The PDK used here is IHP SG13G2 with a modified .lib file: the timing, capacitance and power values were changed, while the .lef, .gds and wire RC files are unchanged. All results below are for the modified .lib, and differ from what the original PDK gives.

**config.mk**
```make
export PLATFORM = ihp-sg13g2
export DESIGN_NAME = stb_host_bridge
export DESIGN_NICKNAME = d
export VERILOG_FILES = /design/src/rtl/stb_host_bridge.sv
export SDC_FILE = /design/constraint.sdc
export NUM_CORES = 1
export LEC_CHECK = 0
export BUFFER_PORTS_ARGS = -buffer_cell sg13g2_buf_4
export CORE_AREA = 18 18 188 191
export CTS_CLUSTER_DIAMETER = 100
export DETAILED_ROUTE_END_ITERATION = 12
export DIE_AREA = 0 0 206 209
export GPL_TIMING_DRIVEN = 1
export LIB_FILES = /design/modified/sg13g2_stdcell_typ_1p20V_25C.lib
export PLACE_DENSITY = 0.67
export SLEW_MARGIN = 0
export SYNTH_ARGS = -nofsm -noshare
export SYNTH_HDL_FRONTEND = slang
export SYNTH_SLANG_ARGS = --single-unit
```
**constraint.sdc**
```tcl
create_clock -name CLK_I -period 1.4 [get_ports CLK_I]
set_input_delay 0.07 -clock CLK_I [delete_from_list [all_inputs] [get_ports CLK_I]]
set_output_delay 0.07 -clock CLK_I [all_outputs]
set_load 0.02 [all_outputs]
```
**src/rtl/stb_host_bridge.sv**
```systemverilog
// Byte-stream command decoder bridging a host link to StreamTraceBuffer control/status/data ports.
// One command in flight; every STB and TX transfer waits on its ready/valid partner without any timeout.
module stb_host_bridge #(
  parameter int STAT_WIDTH = 8,
  parameter int CTRL_WIDTH = 32,
  parameter int DATA_WIDTH = 32,
  parameter int TIMEOUT    = 1024
) (
  input  logic                  CLK_I,
  input  logic                  RST_NI,
  input  logic                  RX_VALID_I,
  output logic                  RX_READY_O,
  input  logic [7:0]            RX_DATA_I,
  output logic                  TX_VALID_O,
  input  logic                  TX_READY_I,
  output logic [7:0]            TX_DATA_O,
  output logic                  STATUS_READY_O,
  input  logic                  STATUS_VALID_I,
  input  logic [STAT_WIDTH-1:0] STATUS_I,
  output logic                  CONTROL_VALID_O,
  input  logic                  CONTROL_READY_I,
  output logic [CTRL_WIDTH-1:0] CONTROL_O,
  output logic                  WDATA_VALID_O,
  input  logic                  WDATA_READY_I,
  output logic [DATA_WIDTH-1:0] WDATA_O,
  output logic                  RDATA_READY_O,
  input  logic                  RDATA_VALID_I,
  input  logic [DATA_WIDTH-1:0] RDATA_I,
  output logic                  ERR_O
);

  localparam int NB_S   = (STAT_WIDTH + 7) / 8;
  localparam int NB_C   = (CTRL_WIDTH + 7) / 8;
  localparam int NB_D   = (DATA_WIDTH + 7) / 8;
  localparam int NB_SC  = (NB_S > NB_C) ? NB_S : NB_C;
  localparam int NB_MAX = (NB_SC > NB_D) ? NB_SC : NB_D;
  localparam int SH_W   = 8 * NB_MAX;
  localparam int CW     = $clog2(NB_MAX + 1);
  localparam int TW     = $clog2(TIMEOUT + 1);

  localparam logic [1:0] A_NOP  = 2'd0;
  localparam logic [1:0] A_STAT = 2'd1;
  localparam logic [1:0] A_CTRL = 2'd2;
  localparam logic [1:0] A_DATA = 2'd3;

  typedef enum logic [2:0] {
    S_IDLE,
    S_RX_PAY,
    S_WR_HS,
    S_RD_HS,
    S_TX_PAY
  } state_e;

  state_e                state_q, state_d;
  logic [1:0]            addr_q, addr_d;
  logic [CW-1:0]         cnt_q, cnt_d;
  logic [TW-1:0]         tmo_q, tmo_d;
  logic [SH_W-1:0]       shadow_q, shadow_d;
  logic [SH_W-1:0]       txbuf_q, txbuf_d;
  logic [CTRL_WIDTH-1:0] ctrl_q, ctrl_d;
  logic [DATA_WIDTH-1:0] wdata_q, wdata_d;
  logic                  err_q, err_d;

  logic                  rx_rdy;
  logic [CW-1:0]         nb_last;
  logic                  unused_cmd_bits;

  assign unused_cmd_bits = ^RX_DATA_I[6:2];

  always_comb begin
    case (addr_q)
      A_STAT:  nb_last = CW'(NB_S - 1);
      A_CTRL:  nb_last = CW'(NB_C - 1);
      default: nb_last = CW'(NB_D - 1);
    endcase
  end

  assign rx_rdy = (state_q == S_IDLE) || (state_q == S_RX_PAY);

  always_comb begin
    state_d  = state_q;
    addr_d   = addr_q;
    cnt_d    = cnt_q;
    tmo_d    = tmo_q;
    shadow_d = shadow_q;
    txbuf_d  = txbuf_q;
    ctrl_d   = ctrl_q;
    wdata_d  = wdata_q;
    err_d    = 1'b0;

    case (state_q)
      S_IDLE: begin
        if (RX_VALID_I) begin
          addr_d = RX_DATA_I[1:0];
          cnt_d  = '0;
          tmo_d  = '0;
          if (RX_DATA_I[1:0] != A_NOP) begin
            if (RX_DATA_I[7]) begin
              shadow_d = '0;
              state_d  = S_RX_PAY;
            end else if (RX_DATA_I[1:0] == A_CTRL) begin
              // Control readback comes from the local copy; STB is not involved.
              txbuf_d = SH_W'(ctrl_q);
              state_d = S_TX_PAY;
            end else begin
              state_d = S_RD_HS;
            end
          end
        end
      end

      S_RX_PAY: begin
        if (RX_VALID_I) begin
          shadow_d = shadow_q | (SH_W'(RX_DATA_I) << {cnt_q, 3'b000});
          tmo_d    = '0;
          if (cnt_q == nb_last) begin
            case (addr_q)
              A_CTRL: begin
                ctrl_d  = shadow_d[CTRL_WIDTH-1:0];
                state_d = S_WR_HS;
              end
              A_DATA: begin
                wdata_d = shadow_d[DATA_WIDTH-1:0];
                state_d = S_WR_HS;
              end
              default: begin
                // Status is read-only: the whole frame is consumed, then flagged.
                err_d   = 1'b1;
                state_d = S_IDLE;
              end
            endcase
          end else begin
            cnt_d = cnt_q + 1'b1;
          end
        end else if (tmo_q == TW'(TIMEOUT - 1)) begin
          err_d   = 1'b1;
          state_d = S_IDLE;
        end else begin
          tmo_d = tmo_q + 1'b1;
        end
      end

      S_WR_HS: begin
        if ((addr_q == A_CTRL && CONTROL_READY_I) || (addr_q == A_DATA && WDATA_READY_I)) begin
          state_d = S_IDLE;
        end
      end

      S_RD_HS: begin
        cnt_d = '0;
        if (addr_q == A_STAT && STATUS_VALID_I) begin
          txbuf_d = SH_W'(STATUS_I);
          state_d = S_TX_PAY;
        end else if (addr_q == A_DATA && RDATA_VALID_I) begin
          txbuf_d = SH_W'(RDATA_I);
          state_d = S_TX_PAY;
        end
      end

      S_TX_PAY: begin
        if (TX_READY_I) begin
          txbuf_d = txbuf_q >> 8;
          if (cnt_q == nb_last) begin
            state_d = S_IDLE;
          end else begin
            cnt_d = cnt_q + 1'b1;
          end
        end
      end

      default: state_d = S_IDLE;
    endcase
  end

  always_ff @(posedge CLK_I or negedge RST_NI) begin
    if (!RST_NI) begin
      state_q  <= S_IDLE;
      addr_q   <= A_NOP;
      cnt_q    <= '0;
      tmo_q    <= '0;
      shadow_q <= '0;
      txbuf_q  <= '0;
      ctrl_q   <= '0;
      wdata_q  <= '0;
      err_q    <= 1'b0;
    end else begin
      state_q  <= state_d;
      addr_q   <= addr_d;
      cnt_q    <= cnt_d;
      tmo_q    <= tmo_d;
      shadow_q <= shadow_d;
      txbuf_q  <= txbuf_d;
      ctrl_q   <= ctrl_d;
      wdata_q  <= wdata_d;
      err_q    <= err_d;
    end
  end

  // Gated by reset so RX_READY_O is low in reset yet high in the very first cycle after it.
  assign RX_READY_O      = RST_NI & rx_rdy;
  assign TX_VALID_O      = (state_q == S_TX_PAY);
  assign TX_DATA_O       = txbuf_q[7:0];
  assign STATUS_READY_O  = (state_q == S_RD_HS) && (addr_q == A_STAT);
  assign RDATA_READY_O   = (state_q == S_RD_HS) && (addr_q == A_DATA);
  assign CONTROL_VALID_O = (state_q == S_WR_HS) && (addr_q == A_CTRL);
  assign WDATA_VALID_O   = (state_q == S_WR_HS) && (addr_q == A_DATA);
  assign CONTROL_O       = ctrl_q;
  assign WDATA_O         = wdata_q;
  assign ERR_O           = err_q;

endmodule
```
**ihp-sg13g2_excerpts/config.mk**
```make
# From ihp-sg13g2/config.mk (excerpt)
# The design's config.mk overrides what is set with ?=.
export DONT_USE_CELLS += \
sg13g2_lgcp_1 \
sg13g2_sighold \
sg13g2_slgcp_1 \
sg13g2_dfrbp_2
export MIN_ROUTING_LAYER    ?= Metal2
export MAX_ROUTING_LAYER    ?= Metal5
```
**ihp-sg13g2_excerpts/tech.lef**
```lef
# From ihp-sg13g2/lef/sg13g2_tech.lef (excerpt)
LAYER Metal2
  TYPE ROUTING ;
  DIRECTION VERTICAL ;
  PITCH 0.48 ;
  WIDTH 0.20 ;
END Metal2
LAYER Metal3
  TYPE ROUTING ;
  DIRECTION HORIZONTAL ;
  PITCH 0.42 ;
  WIDTH 0.20 ;
END Metal3
LAYER Metal4
  TYPE ROUTING ;
  DIRECTION VERTICAL ;
  PITCH 0.48 ;
  WIDTH 0.20 ;
END Metal4
LAYER Metal5
  TYPE ROUTING ;
  DIRECTION HORIZONTAL ;
  PITCH 0.42 ;
  WIDTH 0.20 ;
END Metal5
# From ihp-sg13g2/lef/sg13g2_stdcell.lef (excerpt)
SITE CoreSite
  CLASS CORE ;
  SIZE 0.48 BY 3.78 ;
END CoreSite
```
**ihp-sg13g2_excerpts/setRC.tcl**
```tcl
# From ihp-sg13g2/setRC.tcl (excerpt)
# Resistance in kohm and capacitance in pF, per um of wire. Final timing uses extracted values instead.
set_layer_rc -layer Metal2 -resistance 2.53519E-03 -capacitance 1.69121E-04
set_layer_rc -layer Metal3 -resistance 1.54329E-03 -capacitance 1.82832E-04
set_layer_rc -layer Metal4 -resistance 6.31424E-04 -capacitance 1.66454E-04
set_layer_rc -layer Metal5 -resistance 6.84051E-04 -capacitance 8.57431E-05
set_wire_rc -signal -resistance 2.07259E-03 -capacitance 1.73072E-04
set_wire_rc -clock -resistance 2.48603E-03 -capacitance 1.44812E-04
```
**ihp-sg13g2_excerpts/modified/cells.lib**
```liberty
/* Modified .lib (not the original IHP SG13G2 values) */
/* Excerpt of the modified library that the flow read. It holds, for a selection of cell families,
   the type with the most total area after synthesis of the first run. Some cells of the worst setup
   path after layout of the first run are included. Some of that path's arcs have their delay table,
   with only the index points near the path's slews and loads. The other tables are samples, cut to
   their first index points. Everything else is left out. */
/* /design/modified/sg13g2_stdcell_typ_1p20V_25C.lib (modified) */
library (sg13g2_stdcell_typ_1p20V_25C) {
  delay_model : table_lookup;
  capacitive_load_unit (1,pf);
  leakage_power_unit : "1pW";
  time_unit : "1ns";
  voltage_unit : "1V";
  nom_voltage : 1.2;
  power_lut_template (POWER_7x7ds1) {
    variable_1 : input_transition_time;
    variable_2 : total_output_net_capacitance;
  }
  lu_table_template (TIMING_DELAY_7x7ds1) {
    variable_1 : input_net_transition;
    variable_2 : total_output_net_capacitance;
  }
  power_lut_template (passive_POWER_7x1ds1) {
    variable_1 : input_transition_time;
  }
  cell (sg13g2_a21oi_1) {
    area : 9.072;
    cell_leakage_power : 99.595;
    pin (Y) {
      direction : "output";
      function : "!((A1*A2)+B1)";
      timing () {
        related_pin : "A1";
        timing_sense : negative_unate;
        timing_type : combinational;
        cell_rise (TIMING_DELAY_7x7ds1) {
          index_1 ("0.0186, 0.0966");
          index_2 ("0.001, 0.0234, 0.039");
          values ( \
            "0.0473793, 0.18049, 0.271423", \
            "0.0733743, 0.213274, 0.304635" \
          );
        }
      }
      internal_power () {
        related_pin : "B1";
        rise_power (POWER_7x7ds1) {
          index_1 ("0.0186, 0.0966");
          index_2 ("0.001, 0.0234");
          values ( \
            "0.00244731, 0.00293559", \
            "0.00238244, 0.00266401" \
          );
        }
      }
    }
    pin (A1) {
      direction : "input";
      capacitance : 0.00373726;
    }
    pin (A2) {
      direction : "input";
      capacitance : 0.00378137;
    }
    pin (B1) {
      direction : "input";
      capacitance : 0.00356908;
    }
  }
  cell (sg13g2_and2_1) {
    area : 9.072;
    cell_leakage_power : 174.765;
    pin (X) {
      direction : "output";
      function : "(A*B)";
      timing () {
        related_pin : "A";
        timing_sense : positive_unate;
        timing_type : combinational;
        cell_rise (TIMING_DELAY_7x7ds1) {
          index_1 ("0.0186, 0.0966, 0.174");
          index_2 ("0.001, 0.0234");
          values ( \
            "0.0755791, 0.153993", \
            "0.112275, 0.191799", \
            "0.136357, 0.216822" \
          );
        }
      }
    }
    pin (A) {
      direction : "input";
      capacitance : 0.0029748;
    }
    pin (B) {
      direction : "input";
      capacitance : 0.00296726;
    }
  }
  cell (sg13g2_buf_1) {
    area : 7.2576;
    cell_leakage_power : 129.071;
    pin (X) {
      direction : "output";
      function : "A";
    }
    pin (A) {
      direction : "input";
      capacitance : 0.00285187;
    }
  }
  cell (sg13g2_buf_2) {
    area : 9.072;
    pin (X) {
      direction : "output";
      function : "A";
      timing () {
        related_pin : "A";
        timing_sense : positive_unate;
        timing_type : combinational;
        cell_rise (TIMING_DELAY_7x7ds1) {
          index_1 ("0.0966, 0.174");
          index_2 ("0.0468, 0.078");
          values ( \
            "0.130131, 0.164668", \
            "0.150439, 0.185028" \
          );
        }
      }
    }
    pin (A) {
      direction : "input";
      capacitance : 0.00330027;
    }
  }
  cell (sg13g2_dfrbpq_1) {
    area : 48.9888;
    cell_leakage_power : 413.518;
    pin (Q) {
      direction : "output";
      function : "IQ";
      timing () {
        related_pin : "CLK";
        timing_sense : non_unate;
        timing_type : rising_edge;
        cell_fall (TIMING_DELAY_7x7ds1) {
          index_1 ("0.0186, 0.0966");
          index_2 ("0.001, 0.0234");
          values ( \
            "0.135771, 0.184024", \
            "0.168867, 0.217231" \
          );
        }
      }
    }
    pin (CLK) {
      direction : "input";
      capacitance : 0.00254811;
      internal_power () {
        rise_power (passive_POWER_7x1ds1) {
          index_1 ("0.0186, 0.0966, 0.174");
          values ( \
            "0.0160179, 0.0154577, 0.015496" \
          );
        }
      }
    }
    pin (D) {
      direction : "input";
      capacitance : 0.00130605;
    }
    pin (RESET_B) {
      direction : "input";
      capacitance : 0.00467973;
    }
    ff (IQ,IQN) {
      clear : "RESET_B'";
      clocked_on : "CLK";
      next_state : "D";
    }
  }
  cell (sg13g2_inv_1) {
    area : 5.4432;
    cell_leakage_power : 54.1828;
    pin (Y) {
      direction : "output";
      function : "!(A)";
      timing () {
        related_pin : "A";
        timing_sense : negative_unate;
        timing_type : combinational;
        cell_rise (TIMING_DELAY_7x7ds1) {
          index_1 ("0.0186, 0.0966");
          index_2 ("0.001, 0.0234, 0.039");
          values ( \
            "0.0220042, 0.0908397, 0.137107", \
            "0.0426217, 0.136296, 0.184406" \
          );
        }
      }
    }
    pin (A) {
      direction : "input";
      capacitance : 0.00301082;
    }
  }
  cell (sg13g2_mux2_1) {
    area : 18.144;
    cell_leakage_power : 184.754;
    pin (X) {
      direction : "output";
      function : "(!S*A0)+(S*A1)";
      timing () {
        related_pin : "A0";
        timing_sense : positive_unate;
        timing_type : combinational;
        cell_rise (TIMING_DELAY_7x7ds1) {
          index_1 ("0.0186, 0.0966, 0.174");
          index_2 ("0.001, 0.0234, 0.039");
          values ( \
            "0.0583219, 0.110455, 0.143224", \
            "0.0845385, 0.136917, 0.169757", \
            "0.102379, 0.155416, 0.188362" \
          );
        }
      }
      internal_power () {
        related_pin : "S";
        rise_power (POWER_7x7ds1) {
          index_1 ("0.0186, 0.0966, 0.174");
          index_2 ("0.001, 0.0234");
          values ( \
            "0.0137967, 0.0143752", \
            "0.0136579, 0.014207", \
            "0.0136104, 0.014052" \
          );
        }
      }
    }
    pin (A0) {
      direction : "input";
      capacitance : 0.00286397;
    }
    pin (A1) {
      direction : "input";
      capacitance : 0.00297115;
    }
    pin (S) {
      direction : "input";
      capacitance : 0.00520182;
    }
  }
  cell (sg13g2_nand2_1) {
    area : 7.2576;
    cell_leakage_power : 74.746;
    pin (Y) {
      direction : "output";
      function : "!(A*B)";
      timing () {
        related_pin : "B";
        timing_sense : negative_unate;
        timing_type : combinational;
        cell_fall (TIMING_DELAY_7x7ds1) {
          index_1 ("0.0966, 0.174, 0.3294");
          index_2 ("0.001, 0.0234");
          values ( \
            "0.0698424, 0.19312", \
            "0.0865463, 0.22974", \
            "0.10803, 0.289676" \
          );
        }
      }
    }
    pin (A) {
      direction : "input";
      capacitance : 0.0034054;
    }
    pin (B) {
      direction : "input";
      capacitance : 0.00351418;
    }
  }
  cell (sg13g2_nor2_1) {
    area : 7.2576;
    cell_leakage_power : 126.044;
    pin (Y) {
      direction : "output";
      function : "!(A+B)";
      timing () {
        related_pin : "A";
        timing_sense : negative_unate;
        timing_type : combinational;
        cell_rise (TIMING_DELAY_7x7ds1) {
          index_1 ("0.0186, 0.0966");
          index_2 ("0.001, 0.0234, 0.039");
          values ( \
            "0.0335583, 0.138334, 0.210157", \
            "0.0524885, 0.163232, 0.235297" \
          );
        }
      }
    }
    pin (A) {
      direction : "input";
      capacitance : 0.00304068;
    }
    pin (B) {
      direction : "input";
      capacitance : 0.00291906;
    }
  }
  cell (sg13g2_o21ai_1) {
    area : 9.072;
    cell_leakage_power : 154.501;
    pin (Y) {
      direction : "output";
      function : "!((A1+A2)*B1)";
      timing () {
        related_pin : "A1";
        timing_sense : negative_unate;
        timing_type : combinational;
        cell_rise (TIMING_DELAY_7x7ds1) {
          index_1 ("0.0186, 0.0966, 0.174");
          index_2 ("0.001, 0.0234, 0.039");
          values ( \
            "0.0447838, 0.14983, 0.221759", \
            "0.0638834, 0.171541, 0.24366", \
            "0.0763023, 0.190123, 0.262505" \
          );
        }
      }
    }
    pin (A1) {
      direction : "input";
      capacitance : 0.00330412;
    }
    pin (A2) {
      direction : "input";
      capacitance : 0.00327379;
    }
    pin (B1) {
      direction : "input";
      capacitance : 0.00314544;
    }
  }
  cell (sg13g2_or2_1) {
    area : 9.072;
    cell_leakage_power : 128.682;
    pin (X) {
      direction : "output";
      function : "(A+B)";
      timing () {
        related_pin : "A";
        timing_sense : positive_unate;
        timing_type : combinational;
        cell_rise (TIMING_DELAY_7x7ds1) {
          index_1 ("0.0186, 0.0966");
          index_2 ("0.001, 0.0234, 0.039");
          values ( \
            "0.0687674, 0.149256, 0.202244", \
            "0.114107, 0.195234, 0.248287" \
          );
        }
      }
    }
    pin (A) {
      direction : "input";
      capacitance : 0.00264156;
    }
    pin (B) {
      direction : "input";
      capacitance : 0.00245792;
    }
  }
  cell (sg13g2_xnor2_1) {
    area : 14.5152;
    cell_leakage_power : 146.075;
    pin (Y) {
      direction : "output";
      function : "!(A^B)";
      timing () {
        related_pin : "A";
        timing_sense : non_unate;
        timing_type : combinational;
        cell_rise (TIMING_DELAY_7x7ds1) {
          index_1 ("0.0186, 0.0966");
          index_2 ("0.001, 0.0234");
          values ( \
            "0.0407971, 0.139811", \
            "0.0614534, 0.163937" \
          );
        }
      }
    }
    pin (A) {
      direction : "input";
      capacitance : 0.00500339;
    }
    pin (B) {
      direction : "input";
      capacitance : 0.0045286;
    }
  }
}
```
# results with the modified .lib
# Use of the excerpt's cells after synthesis of the first run
[synth_cells_by_type] lib_cell="dfrbpq_1" count=148 area_um2=7250.3
[synth_cells_by_type] lib_cell="a21oi_1" count=139 area_um2=1261.0
[synth_cells_by_type] lib_cell="mux2_1" count=48 area_um2=870.9
[synth_cells_by_type] lib_cell="nor2_1" count=112 area_um2=812.9
[synth_cells_by_type] lib_cell="buf_1" count=47 area_um2=341.1
[synth_cells_by_type] lib_cell="o21ai_1" count=34 area_um2=308.4
[synth_cells_by_type] lib_cell="nand2_1" count=31 area_um2=225.0
[synth_cells_by_type] lib_cell="inv_1" count=28 area_um2=152.4
[synth_cells_by_type] lib_cell="and2_1" count=15 area_um2=136.1
[synth_cells_by_type] lib_cell="buf_2" count=15 area_um2=136.1
[synth_cells_by_type] lib_cell="or2_1" count=4 area_um2=36.3
[synth_cells_by_type] lib_cell="xnor2_1" count=2 area_um2=29.0
[synth_cells_by_type] lib_cell="types not in the excerpt (20)" count=104 area_um2=1245.4
[synth_cells_by_type] lib_cell="total" count=727 area_um2=12804.9

# Slew, load and delay along the final worst setup path of the first run
# Loads are pin plus wire capacitance. Wire resistance can move a delay away from a plain table lookup.
[layout_path_start] path_type="register to output" launch_clock_arrival_ns=0.3057
[layout_arcs] lib_cell="dfrbpq_1" arc="CLK to Q" edges="rise to fall" input_wire_delay_ns=0.0000 input_slew_ns=0.0195 load_cap_pF=0.0209 cell_delay_ns=0.1789 out_arrival_ns=0.4846
[layout_arcs] lib_cell="buf_1" arc="A to X" edges="fall to fall" input_wire_delay_ns=0.0002 input_slew_ns=0.0633 load_cap_pF=0.0311 cell_delay_ns=0.1139 out_arrival_ns=0.5988
[layout_arcs] lib_cell="nor2_1" arc="A to Y" edges="fall to rise" input_wire_delay_ns=0.0002 input_slew_ns=0.0807 load_cap_pF=0.0171 cell_delay_ns=0.1274 out_arrival_ns=0.7264
[layout_arcs] lib_cell="nand2_1" arc="B to Y" edges="rise to fall" input_wire_delay_ns=0.0002 input_slew_ns=0.1306 load_cap_pF=0.0068 cell_delay_ns=0.1116 out_arrival_ns=0.8381
[layout_arcs] lib_cell="inv_1" arc="A to Y" edges="fall to rise" input_wire_delay_ns=0.0000 input_slew_ns=0.0709 load_cap_pF=0.0284 cell_delay_ns=0.1363 out_arrival_ns=0.9744
[layout_arcs] lib_cell="buf_2" arc="A to X" edges="rise to rise" input_wire_delay_ns=0.0003 input_slew_ns=0.1324 load_cap_pF=0.0480 cell_delay_ns=0.1405 out_arrival_ns=1.1152
[layout_arcs] lib_cell="buf_4" arc="A to X" edges="rise to rise" input_wire_delay_ns=0.0007 input_slew_ns=0.0830 load_cap_pF=0.0232 cell_delay_ns=0.0975 out_arrival_ns=1.2134
[layout_capture] t_arrival_ns=1.2138 required_time_ns=1.3300 path_slack_ns=0.1162

# results with the modified .lib
==> impl_results.md, run 1 <==
* Largest net degree at the start of global routing at 17
* Vias post-DR at 6060
* Pleak at 753 nW
* Final Cell Area at 16700 um2
* CP Max Fanout at 8
* Main synth FF type: dfrbpq_1
* Die Wd at 206 um
* Yosys top cell area share at 56.6%
* Area after DPL at 14900 um2
* Power Dens Cells at 1530 nW/um2
* Pins over their fanout limit at 1
* Peak VDD IR at 0.0198 V
* Overflow after GRT at 0
* Total Routed Length at 29.6 mm
* Drt initial violations at 285
* Ant diodes at 0
* Drt pass-1 iters at 5
* Switching Fraction at 20.6%
* Area leader, netlist: dfrbpq_1
* Avg Vias per Cell at approximately 6.3
* Clock sink total at roughly 150
* Failing checks: fanout limit
* Routed WL per cell at 30.6 um
* CTS tree: done
* Share of layout cells above drive strength 1 at 21.3%
* Internal at 20.3 mW
* Slowest cell on crit path: dfrbpq_1
* Tap cells at 0
* Crit path max-delay family: buffers and inverters
* Fmax at between 700 and 800 MHz
* Tightest Pin Transition at ~0.37 ns
* Slew headroom at 85.2%
* Synth Net Count at a little under 800
* Leading cell types by count after synthesis: dfrbpq_1, a21oi_1, nor2_1
* Die Y at 209 um
* Area contributors post-synth: dfrbpq_1, a21oi_1, mux2_1
* Post-CTS setup buffer count at 0
* Clock-pin slew on the worst setup and hold paths at 0.02 ns
* R2r setup slk at 0.15 ns
* Buf+Inv Stages, Crit Path at 4
* Rows at 45
* Cells after synthesis at 727
* Total clock buffers created by CTS at 49
* Io pins at around 140
* Worst endpoint required time at 1.33 ns
* Final worst-path setup slack at 0.116 ns
* Post-DRT Antenna Nets at 0
* First-pass GRT wire length at approximately 45 mm
* Clock root buffer: buf_8
* Net Switching at 5.24 mW
* Outcome: finished with violations
* Longest Clk Path Bufs at 3
* Cell area after synthesis at ~13000 um2
* Synth cell types at 32
* Final Power at approximately 26 mW
* Max Slew Vio Count at 0
* Sequential cell area fraction in the yosys report at 56.6%
* Final Setup Violations at 0
* Initial Utilization at between 40% and 50%
* Startpoint Class: flip-flop
* Worst hold slack at 0.0400 ns
* Post-DP HPWL at 22.9 mm
* WS Path Type: flip-flop to output port
* DRC at 0
* Clock power share at 28.0%
* Syn_area_per_cell at between 15 and 20 um2
* Overall Global Routing Usage at 9.17%
* Area delta synth->final at 30.3%
* Hold Crit Class: primary input to flip-flop
* Ys Warns at 1
* Cell with the most instances after synthesis: dfrbpq_1
* Initial antenna violation count at 0
* H-tree Lvls at 5
* Period utilization at about nine tenths
* Synthesized flop and latch total at 148
* Vias in the first global route at roughly 6.3k
* Port-buffer cells at 134
* Combinational share of power at around 25%
* CP peak stage delay at 0.18 ns
* Final Hold Violating Endpoints at 0
* Final Critical Period at 1.28 ns
* Util after Layout at 57.9%
* Nets at 1013
* Pre-CTS WS at between 0.1 and 0.15 ns
* Clock latency on the worst-skew pair at 0.32 ns
* Final Skew at 0.0162 ns
* Gpl congestion at 0.481
* Die ar. at 43100 um2
* Worst Setup End Kind: output port
* Sequential power share at between 40% and 50%
* Area of the core at 28800 um2
* Worst path cell trace: buf_1, nor2_1, nand2_1, inv_1, buf_2, buf_4
* Arr. time, crit path at roughly 1.2 ns
* Max Cap Viol at 0
worst register-to-register path: cells and delay by family (launching register included):
kind	cells	stage delay (ns)
AND/OR/NAND/NOR	3	0.34
buffers and inverters	2	0.29
flip-flops	1	0.23
multiplexers	1	0.16
AO/OA/AOI/OAI	1	0.13
cell usage in the layout, fill, tap and decap left out, types with 2 or more instances in the layout:
cell           synthesis  routed
nand3_1               11      11
a22oi_1               29      29
nor3_1                 6       6
a21o_1                14      14
nand2_2                2       2
a21oi_1              139     139
and3_1                 2       2
dlygate4sd3_1          0      10
buf_2                 15      13
and4_1                 2       2
nand2b_1               3       3
nand4_1                4       4
nor4_2                 2       3
inv_1                 28      28
o21ai_1               34      34
buf_1                 47     101
and2_1                15      15
dfrbpq_1             148     148
or2_1                  4       4
mux2_1                48      48
nand2_1               31      31
nand3b_1               6       6
nor2b_1                7       7
xnor2_1                2       2
nor2_1               112     112
buf_4                  1     135
nor3_2                 3       3
buf_8                  5      33
nor4_1                 3       2
buf_16                 0      16
state kept, by name, indices dropped and copies added, names as in the netlist:
| name | flops |
|---|---|
| tmo_q | 11 |
| state_q | 3 |
| CONTROL_O | 32 |
| ERR_O | 1 |
| addr_q | 2 |
| shadow_q | 32 |
| WDATA_O | 32 |
| txbuf_q | 32 |
| cnt_q | 3 |
metal layers:
| metal | vias to the layer above | global-route usage [%] | share of wire [%] | wire length, um |
|---|---|---|---|---|
| Metal1 | 3096 | - | - | - |
| Metal2 | 2836 | 23.4 | 54 | 16000 |
| Metal3 | 126 | 14.2 | 43 | 12800 |
| Metal4 | 2 | 0.0506 | 2.3 | 690 |
| Metal5 | - | 0 | 0.0068 | 2 |
power by group through the flow:
stage	Combinational [mW]	Sequential, mW	Clock (mW)
after global placement	6.10	12.1	0
after CTS	6.28	12.1	7.16
after detailed placement	6.20	12.2	0
after global routing	6.71	12.2	7.37
final	6.26	12.1	7.13
after floorplan	3.52	12.2	0
what timing repair did:
item                                   in CTS  in global routing
endpoints found under the hold margin      25                  0
hold buffers                               10                  0
resized for setup                           0                  2
setup endpoints to repair                   0                  5
path summary, 6_finish.rpt:
| kind | start | endpoint | depth (start not counted) |
|---|---|---|---|
| min in group asynchronous | RST_NI | txbuf_q[19] | 2 |
| max | state_q[0] | TX_VALID_O | 6 |
| max reg2reg | state_q[1] | txbuf_q[24] | 7 |
| min | RDATA_I[11] | txbuf_q[11] | 4 |
| min reg2reg | shadow_q[20] | shadow_q[20] | 2 |
| max in group asynchronous | RST_NI | shadow_q[18] | 4 |
metrics by stage:
step,cells,TNS (ns)
CTS,967,0
global placement,896,0
floorplan,727,0
finish,967,0
global route,967,-0.00392
detailed placement,896,0
cells by family after synthesis:
group | count (synthesis) | synth area share, %
AOI/OAI and AO/OA | 217 | 16.2
DFF | 148 | 56.6
xor gates and xnor gates | 2 | 0.227
and+or+nand+nor | 216 | 14.2
buffers and inverters | 96 | 5.95
muxes | 48 | 6.80
layout make-up:
type                            instances  area [um2]
Multi-Input combinational cell        483        4800
Clock buffer                           61        1590
Timing Repair Buffer                  247        2890
Sequential cell                       148        7250
Fill cell                            1528       12100
Inverter                               28         152
No activity file was read; power rests on OpenSTA's default activity.
==> run 2, diff against run 1 <==
- CELL_PAD_IN_SITES_DETAIL_PLACEMENT: not set -> 1
- CELL_PAD_IN_SITES_GLOBAL_PLACEMENT: not set -> 1
- PLACE_DENSITY: 0.67 -> not set
- PLACE_DENSITY_LB_ADDON: not set -> 0.1
# results with the modified .lib
==> impl_results.md, run 2 (same netlist as run 1, synthesis figures left out) <==
* Outcome: finished with violations
* Failing checks: fanout limit
* WL Metal3 at between 10 and 15 mm
* H-tree Lvls at 5
* Internal at 20.3 mW
* Nets at 1013
* R2r setup slk at ~0.09 ns
* Tap cells at 0
* Period utilization at a little over nine tenths
* Final Cell Area at ~17000 um2
* CP peak stage delay at 0.18 ns
* Final cell count without fillers at 967
* WS Path Type: flip-flop to output port
* Switching Fraction at 21.1%
* Final Setup Violations at 0
* Avg Vias per Cell at 6.41
* Fmax at 748 MHz
* CP Max Fanout at 8
* Die Wd at 206 um
* Longest Clk Path Bufs at 3
* Area delta synth->final at 30.7%
* CTS tree: done
* DRC at 0
* Hold Crit Class: primary input to flip-flop
* Area after DPL at about 15000 um2
* Combinational share of power at 24.8%
* Total clock buffers created by CTS at 49
* Max Cap Viol at 0
* Rows at 45
* Pins over their fanout limit at 1
* Slew headroom at between 80% and 90%
* Final Critical Period at 1.34 ns
* Pleak at 685 nW
* Sequential power share at 47.3%
* Total Routed Length at 32.8 mm
* Post-DRT Antenna Nets at 0
* Initial antenna violation count at 0
* Clock latency on the worst-skew pair at 0.31 ns
* Ant diodes at 0
* Routed WL per cell at 33.9 um
* Gpl congestion at approximately 0.49
* Worst Setup End Kind: output port
* Hold Path Stages at 4
* Startpoint Class: flip-flop
* Die Y at 209 um
* Max Slew Vio Count at 0
* Worst reg2reg path depth at 6
* Post-DP HPWL at 25.8 mm
* Share of layout cells above drive strength 1 at about 22%
* Metal2 Wirelength at 17.7 mm
* Slowest cell on crit path: nand3_1
* Power Dens Cells at 1540 nW/um2
* Metal4 routed WL at just over 700 um
* Die ar. at 43100 um2
* Final Skew at 0.00809 ns
* Final Hold Violating Endpoints at 0
* Net Switching at 5.42 mW
* Initial Utilization at 44.4%
* Final Power at between 20 and 30 mW
* Vias in the first global route at 6622
* Port-buffer cells at around 130
* Drt initial violations at 407
* Worst endpoint required time at 1.33 ns
* Clock power share at between 20% and 30%
* Post-CTS setup buffer count at 0
* Tightest Pin Transition at roughly 0.37 ns
* First-pass GRT wire length at 50.1 mm
* Area of the core at 28800 um2
* Clock root buffer: buf_8
* Placed cells at 894
* Largest net degree at the start of global routing at 17
* Peak VDD IR at between 0.01 and 0.015 V
* Drt pass-1 iters at 4
* Clock sink total at between 100 and 150
* Overall Global Routing Usage at 10.2%
* Clock-pin slew on the worst setup and hold paths at 0.02 ns
* Arr. time, crit path at around 1.3 ns
* Commonest non-fill, non-tap cells in the layout: dfrbpq_1, a21oi_1, buf_4, nor2_1, buf_1
* Most common cell after layout, fill and taps aside: dfrbpq_1
* Overflow after GRT at 0
* RSZ-0062 raised after global routing: yes
* Vias post-DR at 6199
* Worst path cell trace: buf_1, buf_1, nor2_1, nand3_1, nor2_1, buf_4
* Io pins at around 140
## run 2: cell type report
class,instances,area [um2]
Clock buffer,61,1590
Inverter,28,154
Fill cell,1813,12100
Timing Repair Buffer,247,2940
Sequential cell,148,7250
Multi-Input combinational cell,483,4800
## run 2: worst max-delay path, delay by kind of cell (launching register included)
| family | cells | cell delay, ns |
|---|---|---|
| buf+inv | 3 | 0.35 |
| simple gates | 3 | 0.42 |
| flops | 1 | 0.17 |
## run 2: metal layers
metal   global-route usage [%]  share of wire [%]  vias up
Metal5                       0               0.12        -
Metal4                   0.344                2.1        4
Metal3                    16.0                 44      100
Metal2                    25.6                 54     3001
Metal1                       -                  -     3094
## run 2: worst paths after layout
kind,from,to
max,state_q[2],CONTROL_VALID_O
min,RDATA_I[17],txbuf_q[17]
max reg2reg,state_q[0],state_q[2]
min reg2reg,shadow_q[1],shadow_q[1]
max in group asynchronous,RST_NI,cnt_q[0]
min in group asynchronous,RST_NI,WDATA_O[26]
## run 2: per-stage QoR
stage	utilization, %	setup slack (ns)	TNS (ns)	hold slack [ns]
after floorplan	-	0.203	0	0.155
after global placement	51.8	0.111	0	0.233
after detailed placement	51.8	0.0674	0	0.233
after CTS	58.0	0.000512	0	0.00248
after global routing	58.1	-0.0117	-0.0117	0.0156
final	58.1	0.0623	0	0.0254
## run 2: repair_timing
item | in CTS | in global routing
endpoints found under the hold margin | 28 | 0
hold buffers | 12 | 0
gates resized for setup | 0 | 8
setup endpoints to repair | 0 | 54
## run 2: power groups by stage
stage                     Combinational, mW  Sequential (mW)  Clock [mW]
after floorplan                        3.52             12.2           0
after global placement                 6.14             12.2           0
after detailed placement               6.29             12.2           0
after CTS                              6.39             12.2        7.17
after global routing                   6.85             12.3        7.39
final                                  6.38             12.2        7.17
==> run 3, diff against run 2 <==
- ABC_AREA: not set -> 1
# results with the modified .lib
==> impl_results.md, run 3 <==
* Peak VDD IR at 0.0220 V
* Final Power at 28.6 mW
* Final worst-path setup slack at roughly 0.056 ns
* Final setup TNS at 0 ns
* Period utilization at approximately 96%
* Worst endpoint required time at approximately 1.6 ns
* CP peak stage delay at 0.19 ns
* Sequential cell area fraction in the yosys report at between 50% and 60%
* Largest net degree at the start of global routing at 17
* Buf+Inv Stages, Crit Path at 2
* Failing checks: fanout limit
* Vias post-DR at 6195
* Crit path max-delay family: simple AND/OR/NAND/NOR gates
* Post-DRT Antenna Nets at 0
* Leading cell types by count after synthesis: dfrbpq_1, o21ai_1, inv_1
* Hold Crit Class: primary input to flip-flop
* Overflow after GRT at 0
* CTS tree: done
* Cells after synthesis at 730
* Outcome: finished with violations
* Avg Vias per Cell at a little over 6
* Max Cap Viol at 0
* Reg-to-Reg Start: tmo_q[1]
* Pre-CTS WS at 0.0104 ns
* Uppermost layer routed: Metal4
* Syn_area_per_cell at 17.6 um2
* Ant diodes at 0
* Most common cell after layout, fill and taps aside: dfrbpq_1
* Worst Setup End Kind: flip-flop
* Overall Global Routing Usage at between 10% and 20%
* WS Path Type: flip-flop to flip-flop
* Hold EP: txbuf_q[24]
* Routed WL per cell at 32.9 um
* Die Wd at a little over 200 um
* Ys Warns at 1
* Metal2 Wirelength at 18.0 mm
* Main synth FF type: dfrbpq_1
* Clock root buffer: buf_8
* Area of the core at 28800 um2
* Clock latency on the worst-skew pair at 0.31 ns
* Initial antenna violation count at 0
* Pleak at 669 nW
* Longest Clk Path Bufs at 3
* Clock sink total at 148
* Power Dens Cells at ~1700 nW/um2
* Final Critical Period at about 1.3 ns
* Synthesized flop and latch total at 148
* Tap cells at 0
* DRC at 0
* Arr. time, crit path at 1.55 ns
* Worst reg2reg path depth at 10
* Reg2reg end: tmo_q[7]
* Cell area after synthesis at 12800 um2
* Total clock buffers created by CTS at 49
* WL Metal3 at 13.9 mm
* Gpl congestion at 0.503
* First-pass GRT wire length at slightly below 50 mm
* RSZ-0062 raised after global routing: yes
* Port-buffer cells at between 100 and 150
* Post-DP HPWL at 25.5 mm
* Synth cell types at 30
* Drt initial violations at 403
* Max Slew Vio Count at 0
* Fillers at 1767
* Startpoint Class: flip-flop
* Nets at 1051
* Slew headroom at around 90%
* Share of layout cells above drive strength 1 at roughly 25%
* Cell with the most instances after synthesis: dfrbpq_1
* H-tree Lvls at 5
* Initial Utilization at 44.5%
* Rows at 45
* Fmax at approximately 740 MHz
* Tightest Pin Transition at 0.243 ns
* Final Setup Violations at 0
* Yosys top cell area share at 56.5%
* Final Hold Violating Endpoints at 0
* Die Y at 209 um
* Pins over their fanout limit at 1
* Vias in the first global route at 6643
* Worst hold start: RDATA_I[24]
* Metal4 routed WL at 1.19 mm
* Clock-pin slew on the worst setup and hold paths at ~0.02 ns
* Die ar. at 43100 um2
* Drt pass-1 iters at 4
* Total Routed Length at 33.0 mm
* Slowest cell on crit path: nor4_2
* Synth Net Count at 786
* Hold Path Stages at 3
* Area contributors post-synth: dfrbpq_1, mux2_1, o21ai_1
* Worst path cell trace: nand2_2, nor4_2, nand2_2, nor3_2, nand2_2, nor4_2, buf_2, buf_2, nor3_2, nor2_1
* Area leader, netlist: dfrbpq_1
* Commonest non-fill, non-tap cells in the layout: dfrbpq_1, buf_4, o21ai_1, buf_1, inv_1
* CP Max Fanout at 6
* Io pins at 135
* Crit-path most repeated cell: nand2_2
* R2r setup slk at 0.06 ns
* Area delta synth->final at 34.7%
* Final Skew at 0.00512 ns
## run 3: cell types whose count changed after synthesis, sizes merged, moves of 22 or more
cell / before / now
nand3: 11 / 36
inv: 28 / 86
o21ai: 34 / 115
buf: 68 / 46
mux2: 48 / 72
a21oi: 139 / 35
nor2: 112 / 81
## run 3: layer usage
metal	GRT usage, %	vias to the layer above
Metal2	25.9	2950
Metal5	0	-
Metal1	-	3126
Metal3	15.3	119
Metal4	0.587	0
## run 3: tightest hold or removal path: cells and delay by family
family | cells | cell delay (ns)
AO/OA/AOI/OAI | 2 | 0.17
buffers and inverters | 1 | 0.05
## run 3: cells by family (layout without fill, tap and decap cells)
family	after synthesis	count (layout)	share of synthesized area, %
DFF	148	148	56.5
and+or+nand+nor	201	201	13.3
AOI/OAI and AO/OA	177	177	13.0
muxes	72	72	10.2
buffers and inverters	132	407	6.97
## run 3: cell type report
| cell class | count | area, um2 | area share, % |
|---|---|---|---|
| flip-flops and latches | 148 | 7250 | 41.9 |
| clock buffers | 61 | 1590 | 9.20 |
| repair buffers | 260 | 3200 | 18.5 |
| inverters | 86 | 508 | 2.94 |
| multi-input cells | 450 | 4750 | 27.4 |
## run 3: power by group
group	internal, mW	total, mW	switching (mW)
clock network	5.50	7.14	1.64
logic	4.56	8.51	3.94
registers	12.1	12.9	0.862
## run 3: per-stage QoR
| step | instance area (um2) | hold WS, ns | std cells | utilization [%] |
|---|---|---|---|---|
| 2_1_floorplan | 12800 | 0.155 | 730 | - |
| 3_3_place_gp | 15200 | 0.234 | 912 | 52.8 |
| 3_5_place_dp | 15200 | 0.250 | 912 | 52.8 |
| 4_1_cts | 17100 | 0.00161 | 992 | 59.4 |
| 5_1_grt | 17300 | 0.00976 | 1005 | 60.0 |
| 6_report | 17300 | 0.0120 | 1005 | 60.0 |
## run 3: worst max-delay path by stage
| stage | depth (start not counted) | slack [ns] | to | startpoint |
|---|---|---|---|---|
| 2_1_floorplan | 13 | 0.25 | txbuf_q[16] | addr_q[0] |
| 3_3_place_gp | 9 | 0.09 | txbuf_q[9] | state_q[1] |
| 3_5_place_dp | 9 | 0.01 | txbuf_q[11] | state_q[1] |
| 4_1_cts | 13 | 0.005 | txbuf_q[24] | state_q[1] |
| 5_1_grt | 10 | -0.04 | tmo_q[7] | tmo_q[0] |
| 6_report | 10 | 0.06 | tmo_q[7] | tmo_q[1] |
## run 3: repair_timing
item                                    CTS  global route
hold buffers                             19             0
endpoints found under the setup margin    2            90
gates cloned                              0             0
pin swaps                                 0             8
endpoints found under the hold margin    19             0
setup buffers                             0            13
gates resized for setup                   2            20
